`config.mk`:
```
export PLATFORM = ihp-sg13g2
export DESIGN_NAME = ex_data_loader
export DESIGN_NICKNAME = d
export VERILOG_FILES = /design/src/rtl/ld_pkg.sv /design/src/rtl/ld_req_arbiter.sv /design/src/rtl/ex_data_loader.sv
export SDC_FILE = /design/constraint.sdc
export NUM_CORES = 1
export LEC_CHECK = 0
export BUFFER_PORTS_ARGS = -buffer_cell sg13g2_buf_1
export CAP_MARGIN = 20
export CORE_MARGIN = 17
export CORE_UTILIZATION = 56
export DETAILED_ROUTE_END_ITERATION = 10
export GPL_TIMING_DRIVEN = 0
export PLACE_DENSITY = 0.92
export SYNTH_ARGS = -nofsm -noshare
export SYNTH_HDL_FRONTEND = slang
export SYNTH_SLANG_ARGS = --single-unit
```
`constraint.sdc`:
```
create_clock -name clk -period 1.6 [get_ports clk]
set_clock_uncertainty 0.15 [all_clocks]
set_input_delay 0.08 -clock clk [delete_from_list [all_inputs] [get_ports clk]]
set_output_delay 0.08 -clock clk [all_outputs]
set_load 0.01 [all_outputs]
```
`src/rtl/ld_pkg.sv`:
```
// ld_pkg: shared definitions for the host-side data loader.
//   - network geometry and the per-region word counts derived from it
//   - region codes (one per controller load request, also the priority order)
//   - loader FSM state encoding
package ld_pkg;

   localparam int unsigned FRT_CELL = 32;
   localparam int unsigned MID_CELL = 20;
   localparam int unsigned BCK_CELL = 10;
   localparam int unsigned IMG_SIZE = 18;
   localparam int unsigned CONV_K   = 3;

   localparam int unsigned CONV_WORDS_DEF = CONV_K * CONV_K;
   localparam int unsigned FCW1_WORDS_DEF = FRT_CELL * MID_CELL;
   localparam int unsigned FCW2_WORDS_DEF = MID_CELL * BCK_CELL;
   localparam int unsigned IMG_WORDS_DEF  = IMG_SIZE * IMG_SIZE;
   localparam int unsigned ANS_WORDS_DEF  = BCK_CELL;

   localparam int unsigned NUM_REQ = 7;

   // Code value doubles as the bit index in the request / done vectors
   // and as priority rank (lower code wins).
   typedef enum logic [2:0] {
      REG_CW1  = 3'd0,
      REG_CW2  = 3'd1,
      REG_CW3  = 3'd2,
      REG_FCW1 = 3'd3,
      REG_FCW2 = 3'd4,
      REG_IMG  = 3'd5,
      REG_ANS  = 3'd6
   } region_e;

   typedef enum logic [1:0] {
      ST_IDLE      = 2'd0,
      ST_LOAD      = 2'd1,
      ST_DONE      = 2'd2,
      ST_WAIT_DROP = 2'd3
   } ld_state_e;

endpackage

```
`src/rtl/ld_req_arbiter.sv`:
```
// ld_req_arbiter: combinational fixed-priority encoder for the load requests.
// Ports:
//   req    in  [NUM_REQ]  request vector, bit index = region code
//   region out region_e   highest-priority active region (lowest index)
//   valid  out 1          any request active
//   multi  out 1          more than one request active
module ld_req_arbiter
   import ld_pkg::*;
(
   input  logic [NUM_REQ-1:0] req,
   output region_e            region,
   output logic               valid,
   output logic               multi
);

   localparam logic [NUM_REQ-1:0] ONE = NUM_REQ'(1);

   logic found;

   always_comb begin
      region = REG_CW1;
      found  = 1'b0;
      for (int unsigned i = 0; i < NUM_REQ; i++) begin
         if (req[i] && !found) begin
            region = region_e'(i[2:0]);
            found  = 1'b1;
         end
      end
   end

   assign valid = |req;
   // Clearing the lowest set bit leaves something only if two or more were set.
   assign multi = (req & (req - ONE)) != '0;

endmodule

```
`src/rtl/ex_data_loader.sv`:
```
// ex_data_loader: host-side loader feeding the accelerator's external write port.
// On a controller load request it accepts that region's word count from a host
// valid/ready stream, writes words at addresses 0..N-1, then pulses done_*.
// Ports:
//   clk, reset              clock, synchronous active-high reset
//   s_data/s_valid/s_ready  host word stream (s_ready from registered state only)
//   conv_weight1..right_answer  load requests from the controller
//   ex_data/ex_addr/ex_we   registered write port to the accelerator top
//   done_*                  one-cycle region-complete pulses
//   busy                    FSM not idle
//   err_multi_req           sticky: several requests seen together while idle
module ex_data_loader
   import ld_pkg::*;
#(
   parameter int unsigned DATA_W     = 16,
   parameter int unsigned ADDR_W     = 16,
   parameter int unsigned CW1_WORDS  = CONV_WORDS_DEF,
   parameter int unsigned CW2_WORDS  = CONV_WORDS_DEF,
   parameter int unsigned CW3_WORDS  = CONV_WORDS_DEF,
   parameter int unsigned FCW1_WORDS = FCW1_WORDS_DEF,
   parameter int unsigned FCW2_WORDS = FCW2_WORDS_DEF,
   parameter int unsigned IMG_WORDS  = IMG_WORDS_DEF,
   parameter int unsigned ANS_WORDS  = ANS_WORDS_DEF
)(
   input  logic              clk,
   input  logic              reset,
   input  logic [DATA_W-1:0] s_data,
   input  logic              s_valid,
   output logic              s_ready,
   input  logic              conv_weight1,
   input  logic              conv_weight2,
   input  logic              conv_weight3,
   input  logic              fc_weight1,
   input  logic              fc_weight2,
   input  logic              img_input,
   input  logic              right_answer,
   output logic [DATA_W-1:0] ex_data,
   output logic [ADDR_W-1:0] ex_addr,
   output logic              ex_we,
   output logic              done_conv_weight1,
   output logic              done_conv_weight2,
   output logic              done_conv_weight3,
   output logic              done_fc_weight1,
   output logic              done_fc_weight2,
   output logic              done_img_input,
   output logic              done_right_answer,
   output logic              busy,
   output logic              err_multi_req
);

   // One extra bit so a full 2^ADDR_W region size is representable.
   localparam int unsigned SZ_W = ADDR_W + 1;

   logic [NUM_REQ-1:0] req;
   region_e            arb_region;
   logic               arb_valid;
   logic               arb_multi;

   ld_state_e          state_q,   state_d;
   region_e            region_q,  region_d;
   logic [ADDR_W-1:0]  cnt_q,     cnt_d;
   logic [SZ_W-1:0]    size_q,    size_d;
   logic               ex_we_q,   ex_we_d;
   logic [DATA_W-1:0]  ex_data_q, ex_data_d;
   logic [ADDR_W-1:0]  ex_addr_q, ex_addr_d;
   logic [NUM_REQ-1:0] done_q,    done_d;
   logic               err_q,     err_d;

   logic accept;
   logic req_held;
   logic last_word;

   assign req = {right_answer, img_input, fc_weight2, fc_weight1,
                 conv_weight3, conv_weight2, conv_weight1};

   ld_req_arbiter u_arb (
      .req    (req),
      .region (arb_region),
      .valid  (arb_valid),
      .multi  (arb_multi)
   );

   function automatic logic [SZ_W-1:0] region_words(input region_e r);
      case (r)
         REG_CW1:  return SZ_W'(CW1_WORDS);
         REG_CW2:  return SZ_W'(CW2_WORDS);
         REG_CW3:  return SZ_W'(CW3_WORDS);
         REG_FCW1: return SZ_W'(FCW1_WORDS);
         REG_FCW2: return SZ_W'(FCW2_WORDS);
         REG_IMG:  return SZ_W'(IMG_WORDS);
         default:  return SZ_W'(ANS_WORDS);
      endcase
   endfunction

   assign s_ready   = (state_q == ST_LOAD) && ({1'b0, cnt_q} < size_q);
   assign accept    = s_valid && s_ready;
   assign req_held  = req[region_q];
   assign last_word = ({1'b0, cnt_q} == (size_q - SZ_W'(1)));

   always_comb begin
      state_d   = state_q;
      region_d  = region_q;
      cnt_d     = cnt_q;
      size_d    = size_q;
      ex_we_d   = 1'b0;
      ex_data_d = ex_data_q;
      ex_addr_d = ex_addr_q;
      done_d    = '0;
      err_d     = err_q;

      case (state_q)
         ST_IDLE: begin
            if (arb_valid) begin
               region_d = arb_region;
               cnt_d    = '0;
               size_d   = region_words(arb_region);
               state_d  = ST_LOAD;
               if (arb_multi) err_d = 1'b1;
            end
         end
         ST_LOAD: begin
            if (accept) begin
               ex_we_d   = 1'b1;
               ex_data_d = s_data;
               ex_addr_d = cnt_q;
               cnt_d     = cnt_q + ADDR_W'(1);
            end
            // A dropped request aborts even on the final word: the write
            // still lands, but the region is not reported complete.
            if (!req_held)                 state_d = ST_IDLE;
            else if (accept && last_word)  state_d = ST_DONE;
         end
         ST_DONE: begin
            done_d  = NUM_REQ'(1) << region_q;
            state_d = ST_WAIT_DROP;
         end
         ST_WAIT_DROP: begin
            if (!req_held) state_d = ST_IDLE;
         end
         default: state_d = ST_IDLE;
      endcase
   end

   always_ff @(posedge clk) begin
      if (reset) begin
         state_q   <= ST_IDLE;
         region_q  <= REG_CW1;
         cnt_q     <= '0;
         size_q    <= '0;
         ex_we_q   <= 1'b0;
         ex_data_q <= '0;
         ex_addr_q <= '0;
         done_q    <= '0;
         err_q     <= 1'b0;
      end else begin
         state_q   <= state_d;
         region_q  <= region_d;
         cnt_q     <= cnt_d;
         size_q    <= size_d;
         ex_we_q   <= ex_we_d;
         ex_data_q <= ex_data_d;
         ex_addr_q <= ex_addr_d;
         done_q    <= done_d;
         err_q     <= err_d;
      end
   end

   assign ex_we             = ex_we_q;
   assign ex_data           = ex_data_q;
   assign ex_addr           = ex_addr_q;
   assign done_conv_weight1 = done_q[REG_CW1];
   assign done_conv_weight2 = done_q[REG_CW2];
   assign done_conv_weight3 = done_q[REG_CW3];
   assign done_fc_weight1   = done_q[REG_FCW1];
   assign done_fc_weight2   = done_q[REG_FCW2];
   assign done_img_input    = done_q[REG_IMG];
   assign done_right_answer = done_q[REG_ANS];
   assign busy              = (state_q != ST_IDLE);
   assign err_multi_req     = err_q;

endmodule

```
==> flow_metrics.env, run 1 <==
export IMPL_most_common_cell_after_layout_fill_and_taps_aside="buf_1"
export IMPL_grt_antenna_before_repair=0
export IMPL_critPathRequiredTime_ps=1630
export IMPL_wl_per_cell_um=25.9
export IMPL_failed_checks="max-fanout violations, negative setup slack"
export IMPL_detailed_place_hpwl_um=9950
export IMPL_post_synth_inst_count=394
export IMPL_final_max_slew_violation_count=0
export IMPL_finalCoreUtilization_pct=81.3
export IMPL_hold_violations=0
export IMPL_setup_viol_count_final=15
export IMPL_upper_clock_frequency_limit_mhz=583
export IMPL_area_occupied_by_multi_input_gates_sq_mm=0.00291
export IMPL_power_per_unit_of_standard_cell_area_mw_per_mm2=448
export IMPL_gp_routability_congestion=0.533
export IMPL_ys_seq_area_share_pct=51.9
export IMPL_drtPass1Iterations=5
export IMPL_grt_start_max_net_pins=17
export IMPL_cp_cell_sequence="buf_8 > nor2b_2 > nor4_2 > o21ai_1 > a221oi_1 > buf_8 > buf_16 > buf_16 > buf_16 > nand3_1 > a21oi_1"
export IMPL_clock_sink_count=69
export IMPL_ys_warn_count=1
export IMPL_critPathLaunchType="flop"
export IMPL_r2r_start="size_q[8]$_SDFFE_PP0P_"
export IMPL_buffer_ports_inserted=66
export IMPL_hold_path_startpoint="fc_weight1"
export IMPL_detailroute_via_count=3741
export IMPL_post_place_cells=545
export IMPL_critical_path_top_delay_cell="dfrbpq_2"
export IMPL_initial_core_util_pct=57.2
export IMPL_vdd_ir_drop_worst_mv=5.64
export IMPL_tightestPinTransition_ps=333
export IMPL_post_route_drc_count=0
export IMPL_status="finished with violations"
export IMPL_worst_setup_hold_path_clk_slew_ps=40
export IMPL_crit_path_max_incr_delay_ps=210
export IMPL_min_to="size_q[7]$_SDFFE_PP0P_"
export IMPL_syn_cell_area_sq_mm=0.00651
export IMPL_worst_path_setup_slack_after_routing_ps=-116
export IMPL_fp_dieW_um=142
export IMPL_placement_rows=28
export IMPL_worstSkewPairLatency_ps=330
export IMPL_drtIter0Drc=300
export IMPL_worst_r2r_cell_count=11
export IMPL_r2r_setup_slack_ps=-120
export IMPL_tritoncts="done"
export IMPL_ctsRootBufferMaster="buf_4"
export IMPL_wirelength_um=16400
export IMPL_drv_fanout=1
export IMPL_grt_first_pass_wirelength_um=23100
export IMPL_io_pin_count=69
export IMPL_worstReg2RegEnd="cnt_q[1]$_SDFFE_PP0P_"
export IMPL_first_global_vias=3484
export IMPL_power_static_leakage_nw=219
export IMPL_ant_nets=0
export IMPL_fillers=385
export IMPL_ys_seq_elements=69
export IMPL_route_detailed_vias_per_inst=5.91
export IMPL_fin_crit_sh_pct=107
export IMPL_hold_class="in2reg"
export IMPL_timing_final_crit_period_ps=1720
export IMPL_cap_violations=0
export IMPL_critical_path_fanouts_max=8
export IMPL_nets=650
export IMPL_longest_clk_path_bufs=2
export IMPL_grt_setup_unrepaired="true"
export IMPL_synthDistinctLibCells=34
export IMPL_diode_count=0
export IMPL_worst_endpoint_arrival_ps=1750
export IMPL_floorplan_die_height_um=142
export IMPL_whs_path_depth=4
export IMPL_worst_setup_path_type="reg2reg"
export IMPL_synthToLayoutAreaGrowth_pct=42.1
export IMPL_crit_top_cell="buf_16"
export IMPL_layout_drive_gt1_share_pct=15.3
export IMPL_core_region_area_sq_mm=0.0114
export IMPL_fp_dieArea_sq_mm=0.0201
export IMPL_well_tap_count=0
export IMPL_synth_avg_cell_area_sq_um=16.5
export IMPL_area_sequential_sq_mm=0.00340
export IMPL_most_common_layout_cells="buf_1 (109), tiehi (69), dfrbpq_1 (58), a21oi_1 (40), nand2b_1 (32)"
export IMPL_h_tree_depth=4
export IMPL_end_kind="flop"
export IMPL_cp_startpoint="size_q[8]$_SDFFE_PP0P_"
export IMPL_track_usage_pct=10.2
export IMPL_post_place_ws_ps=-572
export IMPL_relative_slew_slack_pct=86.7
export IMPL_cts_buf_count=17
export IMPL_gr_total_overflow=0
export IMPL_finish_cell_count_without_fillers=633
[sequential cells by signal (all words and copies together) (netlist names)]
signal	cells
ex_data	16
state_q	2
cnt_q	16
done_q	7
ex_we	1
size_q	7
err_multi_req	1
region_q	3
ex_addr	16
[layer usage]
| layer | vias up | wire length [um] | track usage [%] |
|---|---|---|---|
| Metal1 | 1794 | - | - |
| Metal2 | 1718 | 8670 | 27.9 |
| Metal3 | 219 | 6100 | 14.2 |
| Metal4 | 10 | 1540 | 0.486 |
| Metal5 | - | 61 | 0 |
[worst max-delay path: cells and delay by family, from the launching register on]
| kind | cells | cell delay (ps) |
|---|---|---|
| AO/OA/AOI/OAI | 3 | 470 |
| buffers and inverters | 5 | 440 |
| flip-flops | 1 | 210 |
| AND/OR/NAND/NOR | 3 | 300 |
[cells in the mapped netlist]
cell | n | share of area (%)
o21ai_1 | 10 | 1.4
a21oi_1 | 55 | 7.7
nand2_1 | 40 | 4.5
or3_1 | 1 | 0.20
and4_1 | 1 | 0.22
or4_1 | 2 | 0.45
nand2b_1 | 35 | 4.9
buf_2 | 2 | 0.28
or2_1 | 6 | 0.84
nand4_1 | 5 | 0.84
nor2b_1 | 15 | 2.1
mux4_1 | 1 | 0.59
a21oi_2 | 1 | 0.22
tiehi | 1 | 0.11
mux2_1 | 5 | 1.4
nor4_2 | 2 | 0.67
nor3_2 | 1 | 0.25
buf_8 | 6 | 2.2
dfrbpq_1 | 69 | 52
nand3_1 | 14 | 2.0
buf_4 | 3 | 0.67
nor4_1 | 5 | 0.84
inv_1 | 15 | 1.3
nor2_1 | 32 | 3.6
a21o_1 | 11 | 2.1
xor2_1 | 3 | 0.67
nand3b_1 | 5 | 0.98
nor3_1 | 15 | 2.1
buf_16 | 1 | 0.70
nor2_2 | 1 | 0.17
and2_1 | 17 | 2.4
a221oi_1 | 2 | 0.45
a22oi_1 | 4 | 0.67
buf_1 | 8 | 0.89
[metrics by stage]
stage          power, W  instance area [sq um]  TNS (ps)  hold slack [ps]
3_3_place_gp    0.00271                   7480         0              100
2_1_floorplan   0.00264                   7010         0             40.4
3_5_place_dp    0.00273                   7610    -19370              101
4_1_cts         0.00407                   8810         0             30.5
6_report        0.00414                   9250      -286             44.5
5_1_grt         0.00428                   9250     -3520             59.3
[area by class of cell]
cell class | instances | share of cell area [%]
Buffer | 18 | 3.25
Tie cell | 69 | 5.41
Inverter | 15 | 0.902
Clock buffer | 17 | 4.24
Sequential cell | 69 | 36.7
Clock inverter | 11 | 0.647
Timing Repair Buffer | 145 | 17.4
Multi-Input combinational cell | 289 | 31.4
[what timing repair did]
item,in CTS,in global routing
setup buffers,11,24
gates resized for setup,49,45
cloned,0,0
setup endpoints to repair,46,50
hold buffers,27,0
endpoints found under the hold margin,26,0
pin swaps,11,24
[cells by family after synthesis]
kind of cell | share of synthesized area, %
XOR/XNOR | 0.669
AND/OR/NAND/NOR | 26.8
AO/OA/AOI/OAI | 12.5
flip-flops | 51.9
multiplexers | 1.98
other | 0.111
buffers and inverters | 5.96
[power by group]
| group | total [W] | switching, W | internal (W) |
|---|---|---|---|
| clock | 0.00128 | 0.000505 | 0.000773 |
| combinational | 0.000457 | 0.000220 | 0.000237 |
| sequential | 0.00241 | 0.0000239 | 0.00238 |
| total | 0.00414 | 0.000749 | 0.00339 |
[worst max-delay path by stage]
stage,to,slack [ps]
5_1_grt,cnt_q[1]$_SDFFE_PP0P_,-170
4_1_cts,cnt_q[4]$_SDFFE_PP0P_,5
3_3_place_gp,state_q[0]$_SDFFE_PP0P_,60
3_5_place_dp,cnt_q[4]$_SDFFE_PP0P_,-570
6_report,cnt_q[1]$_SDFFE_PP0P_,-120
2_1_floorplan,state_q[0]$_SDFFE_PP0P_,200
Power figures use the tool's default switching activity.
==> inputs of run 2 (changes only) <==
--- a/config.mk
+++ b/config.mk
@@ -8,10 +8,10 @@
 export BUFFER_PORTS_ARGS = -buffer_cell sg13g2_buf_1
 export CAP_MARGIN = 20
 export CORE_MARGIN = 17
-export CORE_UTILIZATION = 56
+export CORE_UTILIZATION = 31
 export DETAILED_ROUTE_END_ITERATION = 10
 export GPL_TIMING_DRIVEN = 0
-export PLACE_DENSITY = 0.92
+export PLACE_DENSITY = 0.6
 export SYNTH_ARGS = -nofsm -noshare
 export SYNTH_HDL_FRONTEND = slang
 export SYNTH_SLANG_ARGS = --single-unit
==> run 2 against run 1 <==
  * The flow still finishes with violations (max-fanout violations, negative setup slack)
  * Clock power grew 66%
  * Combinational power shrank 6.3%
  * Fmax grew 1.0%
  * Critical endpoint is now ex_data[15]$_SDFFE_PP0P_
  * Sequential power is essentially flat
  * Global-route usage shrank 4.0 points
  * First-iteration DRC count shrank 39%
  * Largest cell class unchanged
  * Cell count shrank 1.9%
  * Register-to-register slack gained 20 ps
  * Power grew 20%
==> flow_metrics.env, run 2 (same netlist as run 1, synthesis figures left out) <==
export IMPL_critPathRequiredTime_ps=1620
export IMPL_vdd_ir_drop_worst_mv=9.92
export IMPL_ant_nets=0
export IMPL_end_kind="flop"
export IMPL_power_per_unit_of_standard_cell_area_mw_per_mm2=526
export IMPL_status="finished with violations"
export IMPL_crit_path_max_incr_delay_ps=240
export IMPL_clock_power_share_pct=42.8
export IMPL_cts_buf_count=17
export IMPL_tritoncts="done"
export IMPL_post_place_ws_ps=-593
export IMPL_relative_slew_slack_pct=82.5
export IMPL_fp_dieW_um=179
export IMPL_initial_core_util_pct=32.2
export IMPL_gr_total_overflow=0
export IMPL_hold_class="in2reg"
export IMPL_power_share_combinational_pct=8.6
export IMPL_power_share_sequential_pct=48.6
export IMPL_drv_fanout=1
export IMPL_fin_crit_sh_pct=106
export IMPL_diode_count=0
export IMPL_route_detailed_vias_per_inst=5.33
export IMPL_core_region_area_sq_mm=0.0202
export IMPL_grt_antenna_before_repair=0
export IMPL_critical_path_top_delay_cell="a221oi_1"
export IMPL_crit_family="buffers and inverters"
export IMPL_track_usage_pct=6.21
export IMPL_grt_first_pass_wirelength_um=22600
export IMPL_detailroute_via_count=3307
export IMPL_critical_path_fanouts_max=8
export IMPL_io_pin_count=69
export IMPL_nets=638
export IMPL_ctsRootBufferMaster="buf_8"
export IMPL_clock_sink_count=69
export IMPL_grt_setup_unrepaired="true"
export IMPL_layout_drive_gt1_share_pct=12.2
export IMPL_timing_final_crit_period_ps=1700
export IMPL_drtPass1Iterations=4
export IMPL_grt_start_max_net_pins=17
export IMPL_floorplan_die_height_um=179
export IMPL_most_common_cell_after_layout_fill_and_taps_aside="buf_1"
export IMPL_detailed_place_hpwl_um=10300
export IMPL_fp_dieArea_sq_mm=0.0320
export IMPL_power_total_w=0.00496
export IMPL_longest_clk_path_bufs=2
export IMPL_path_buf_inv=7
export IMPL_most_common_layout_cells="buf_1 (102), tiehi (69), dfrbpq_1 (62), a21oi_1 (44), nand2b_1 (35)"
export IMPL_synthToLayoutAreaGrowth_pct=44.8
export IMPL_placement_rows=37
export IMPL_worst_setup_path_type="reg2reg"
export IMPL_area_sequential_sq_mm=0.00339
export IMPL_worst_path_setup_slack_after_routing_ps=-98.1
export IMPL_well_tap_count=0
export IMPL_first_global_vias=3442
export IMPL_hold_violations=0
export IMPL_failed_checks="max-fanout violations, negative setup slack"
export IMPL_finalCoreUtilization_pct=46.7
export IMPL_gp_routability_congestion=0.528
export IMPL_crit_top_cell="buf_16"
export IMPL_critPathLaunchType="flop"
export IMPL_fillers=1198
export IMPL_wl_per_cell_um=22.5
export IMPL_power_share_switching_pct=16.7
export IMPL_worst_setup_hold_path_clk_slew_ps=30
export IMPL_tightestPinTransition_ps=440
export IMPL_power_report_internal_total_w=0.00413
export IMPL_power_static_leakage_nw=740
export IMPL_final_max_slew_violation_count=0
export IMPL_fin_setup_tns_ps=-1730
export IMPL_worst_endpoint_arrival_ps=1720
export IMPL_post_route_drc_count=0
export IMPL_cp_cell_sequence="buf_8 > buf_16 > nor2b_1 > nor4_2 > o21ai_1 > a221oi_1 > buf_8 > buf_16 > buf_16 > buf_16 > buf_1 > nand2b_1 > a21oi_1"
export IMPL_buffer_ports_inserted=66
export IMPL_cap_violations=0
export IMPL_area_occupied_by_multi_input_gates_sq_mm=0.00284
export IMPL_setup_viol_count_final=37
export IMPL_wirelength_um=13900
export IMPL_upper_clock_frequency_limit_mhz=589
export IMPL_worstSkewPairLatency_ps=300
export IMPL_drtIter0Drc=183
export IMPL_p_sw_w=0.000829
export IMPL_h_tree_depth=4
run 2: cell count changes in the layout (fill, tap and decap cells not counted), moves of 4 or more:
cell and change:
nand2_2 -5, a21oi_1 +4, nand2_1 +5, a21oi_2 -4, dfrbpq_2 -4, buf_1 -7, buf_8 -17, dfrbpq_1 +4
buf_16 +17
run 2: final cells by class:
cell class / count / share of cell area, %
tie: 69 / 5.31
inverter: 15 / 0.866
timing repair buffer: 132 / 15.7
buffer: 19 / 3.43
sequential: 69 / 36.0
multi-input combinational: 289 / 30.2
clock buffer: 17 / 7.95
clock inverter: 11 / 0.635
run 2: routing by layer:
| metal | wire length (um) | track usage, % |
|---|---|---|
| Metal5 | 0 | 0 |
| Metal4 | 454 | 0.0422 |
| Metal3 | 6060 | 9.72 |
| Metal2 | 7430 | 15.7 |
run 2: final timing paths:
kind | startpoint | endpoint | slack (ps) | cells after the start
max | size_q[8]$_SDFFE_PP0P_ | ex_data[15]$_SDFFE_PP0P_ | -100 | 13
min | img_input | size_q[8]$_SDFFE_PP0P_ | 10 | 4
max reg2reg | size_q[8]$_SDFFE_PP0P_ | ex_data[15]$_SDFFE_PP0P_ | -100 | 13
min reg2reg | cnt_q[13]$_SDFFE_PP0P_ | cnt_q[13]$_SDFFE_PP0P_ | 120 | 1
run 2: repair_timing:
action | in CTS | in global routing
resized for setup | 40 | 31
endpoints found under the setup margin | 46 | 51
setup buffers | 17 | 11
hold endpoints to repair | 24 | 0
hold buffers | 24 | 0
pin swaps | 10 | 27
run 2: stage by stage:
| step | hold slack [ps] | std cells | cell area (sq um) |
|---|---|---|---|
| floorplan | 40.4 | 462 | 7010 |
| global placement | 102 | 528 | 7480 |
| detailed placement | 107 | 545 | 7610 |
| CTS | 1.18 | 614 | 9150 |
| global route | 45.0 | 621 | 9430 |
| finish | 12.9 | 621 | 9430 |
run 2: worst min-delay path, delay by kind of cell:
kind | cells | cell delay [ps]
buffers and inverters | 1 | 100
AND/OR/NAND/NOR | 2 | 170
AO/OA/AOI/OAI | 1 | 60
run 2: power groups by stage:
stage | Clock (W) | Sequential [W] | Combinational, W
finish | 0.00212 | 0.00241 | 0.000428
detailed placement | 0 | 0.00243 | 0.000312
floorplan | 0 | 0.00243 | 0.000209
global placement | 0 | 0.00243 | 0.000295
global route | 0.00225 | 0.00241 | 0.000470
CTS | 0.00217 | 0.00241 | 0.000392
==> inputs of run 3 (changes only) <==
--- a/config.mk
+++ b/config.mk
@@ -11,6 +11,7 @@
 export CORE_UTILIZATION = 31
 export DETAILED_ROUTE_END_ITERATION = 10
 export GPL_TIMING_DRIVEN = 0
+export HOLD_SLACK_MARGIN = 0.12
 export PLACE_DENSITY = 0.6
 export SYNTH_ARGS = -nofsm -noshare
 export SYNTH_HDL_FRONTEND = slang
==> run 3 against run 2 <==
  * Flip-flop and latch count unchanged
  * Utilization rose by 0.69 points
  * First-iteration DRC count down 8.2%
  * Worst setup slack improved by 2.2 ps
  * Final area increased by 1.5%
  * Highest routed layer is now Metal5
  * The run still ends with max-fanout violations, negative setup slack unresolved
  * Combinational power is 3% higher
  * Global-route usage up 0.13 points
  * Sequential power about the same
  * Critical endpoint unchanged
  * Count of clock-buffer cells in the layout unchanged
  * Routed wire length is 2.6% higher
==> flow_metrics.env, run 3 (same netlist as run 1, synthesis figures left out) <==
export IMPL_failed_checks="max-fanout violations, negative setup slack"
export IMPL_fp_dieArea_sq_mm=0.0320
export IMPL_status="finished with violations"
export IMPL_vdd_ir_drop_worst_mv=9.90
export IMPL_floorplan_die_height_um=179
export IMPL_cap_violations=0
export IMPL_area_sequential_sq_mm=0.00339
export IMPL_path_buf_inv=8
export IMPL_upper_clock_frequency_limit_mhz=590
export IMPL_nets=645
export IMPL_critPathLaunchType="flop"
export IMPL_relative_slew_slack_pct=83.2
export IMPL_hold_class="reg2reg"
export IMPL_worst_setup_hold_path_clk_slew_ps=30
export IMPL_gp_routability_congestion=0.528
export IMPL_fillers=1187
export IMPL_power_static_leakage_nw=734
export IMPL_fin_crit_sh_pct=106
export IMPL_wl_per_cell_um=22.8
export IMPL_well_tap_count=0
export IMPL_post_route_drc_count=0
export IMPL_layout_drive_gt1_share_pct=13.2
export IMPL_crit_family="buffers and inverters"
export IMPL_worst_setup_path_type="reg2reg"
export IMPL_first_global_vias=3495
export IMPL_fp_dieW_um=179
export IMPL_hold_worst_slack_ps=122
export IMPL_grt_antenna_before_repair=0
export IMPL_most_common_cell_after_layout_fill_and_taps_aside="buf_1"
export IMPL_io_pin_count=69
export IMPL_placement_rows=37
export IMPL_drtPass1Iterations=4
export IMPL_h_tree_depth=4
export IMPL_cp_cell_sequence="buf_8 > buf_16 > nand2b_1 > buf_1 > a21oi_2 > o21ai_1 > a221oi_1 > buf_8 > buf_16 > buf_16 > buf_16 > buf_1 > nand2b_1 > a21oi_1"
export IMPL_area_occupied_by_multi_input_gates_sq_mm=0.00286
export IMPL_synthToLayoutAreaGrowth_pct=46.9
export IMPL_track_usage_pct=6.34
export IMPL_clock_sink_count=69
export IMPL_tightestPinTransition_ps=422
export IMPL_core_region_area_sq_mm=0.0202
export IMPL_ant_nets=0
export IMPL_setup_viol_count_final=37
export IMPL_tritoncts="done"
export IMPL_final_max_slew_violation_count=0
export IMPL_ctsRootBufferMaster="buf_8"
export IMPL_longest_clk_path_bufs=2
export IMPL_critical_path_top_delay_cell="a221oi_1"
export IMPL_wirelength_um=14300
export IMPL_route_detailed_vias_per_inst=5.31
export IMPL_hold_violations=0
export IMPL_critPathRequiredTime_ps=1620
export IMPL_diode_count=0
export IMPL_cts_buf_count=17
export IMPL_critical_path_fanouts_max=8
export IMPL_power_per_unit_of_standard_cell_area_mw_per_mm2=520
export IMPL_crit_top_cell="buf_16"
export IMPL_grt_setup_unrepaired="true"
export IMPL_detailroute_via_count=3337
export IMPL_detailroute_wirelength_metal4_um=655
export IMPL_wl_metal3_um=6000
export IMPL_gr_total_overflow=0
export IMPL_detailed_place_hpwl_um=10300
export IMPL_drtIter0Drc=168
export IMPL_fin_setup_tns_ps=-1550
export IMPL_grt_start_max_net_pins=17
export IMPL_worst_endpoint_arrival_ps=1720
export IMPL_grt_first_pass_wirelength_um=23000
export IMPL_worst_path_setup_slack_after_routing_ps=-95.9
export IMPL_drv_fanout=1
export IMPL_worstSkewPairLatency_ps=300
export IMPL_most_common_layout_cells="buf_1 (99), tiehi (69), dfrbpq_1 (62), a21oi_1 (43), nand2b_1 (35)"
export IMPL_buffer_ports_inserted=66
export IMPL_crit_path_max_incr_delay_ps=240
export IMPL_initial_core_util_pct=32.2
export IMPL_metal2Wirelength_um=7630
export IMPL_timing_final_crit_period_ps=1700
export IMPL_end_kind="flop"
run 3: metal layers:
| metal | part of all wire (%) | track usage [%] | vias to the layer above |
|---|---|---|---|
| Metal4 | 4.6 | 0.183 | 2 |
| Metal5 | 0.17 | 0 | - |
| Metal3 | 42 | 9.73 | 107 |
| Metal2 | 53 | 16.2 | 1433 |
| Metal1 | - | - | 1795 |
run 3: path summary, 6_finish.rpt:
| kind | startpoint | cells past startpoint | slack [ps] | end |
|---|---|---|---|---|
| worst max-delay path | size_q[8]$_SDFFE_PP0P_ | 14 | -100 | ex_data[15]$_SDFFE_PP0P_ |
| worst min-delay path | cnt_q[13]$_SDFFE_PP0P_ | 1 | 120 | cnt_q[13]$_SDFFE_PP0P_ |
| worst max register to register | size_q[8]$_SDFFE_PP0P_ | 14 | -100 | ex_data[15]$_SDFFE_PP0P_ |
| worst min register to register | cnt_q[13]$_SDFFE_PP0P_ | 1 | 120 | cnt_q[13]$_SDFFE_PP0P_ |
run 3: cell type report:
cell class / instances / area share (%)
inverter: 15 / 0.853
tie: 69 / 5.23
timing repair buffer: 139 / 16.8
sequential: 69 / 35.5
clock inverter: 11 / 0.626
multi-input combinational: 289 / 29.9
buffer: 19 / 3.38
clock buffer: 17 / 7.83
run 3: stage by stage:
stage                     instance area [sq um]  power, W  instances  utilization [%]  worst slack (ps)
final                                      9570   0.00497        628             47.3             -95.9
after global routing                       9570   0.00514        628             47.3              -178
after CTS                                  9250   0.00498        620             45.8             -15.5
after detailed placement                   7610   0.00274        545             37.6              -593
after global placement                     7480   0.00272        528             37.0              26.7
after floorplan                            7010   0.00264        462                -               202
run 3: timing repair:
item	in CTS	in global routing
endpoints found under the setup margin	46	51
resized for setup	40	39
pin swaps	10	27
endpoints found under the hold margin	38	0
hold buffers	30	0
setup buffers	17	12
run 3: report_power, final:
part | internal, W | switching, W
registers | 0.00239 | 0.0000212
logic | 0.000238 | 0.000204
clock network | 0.00151 | 0.000606
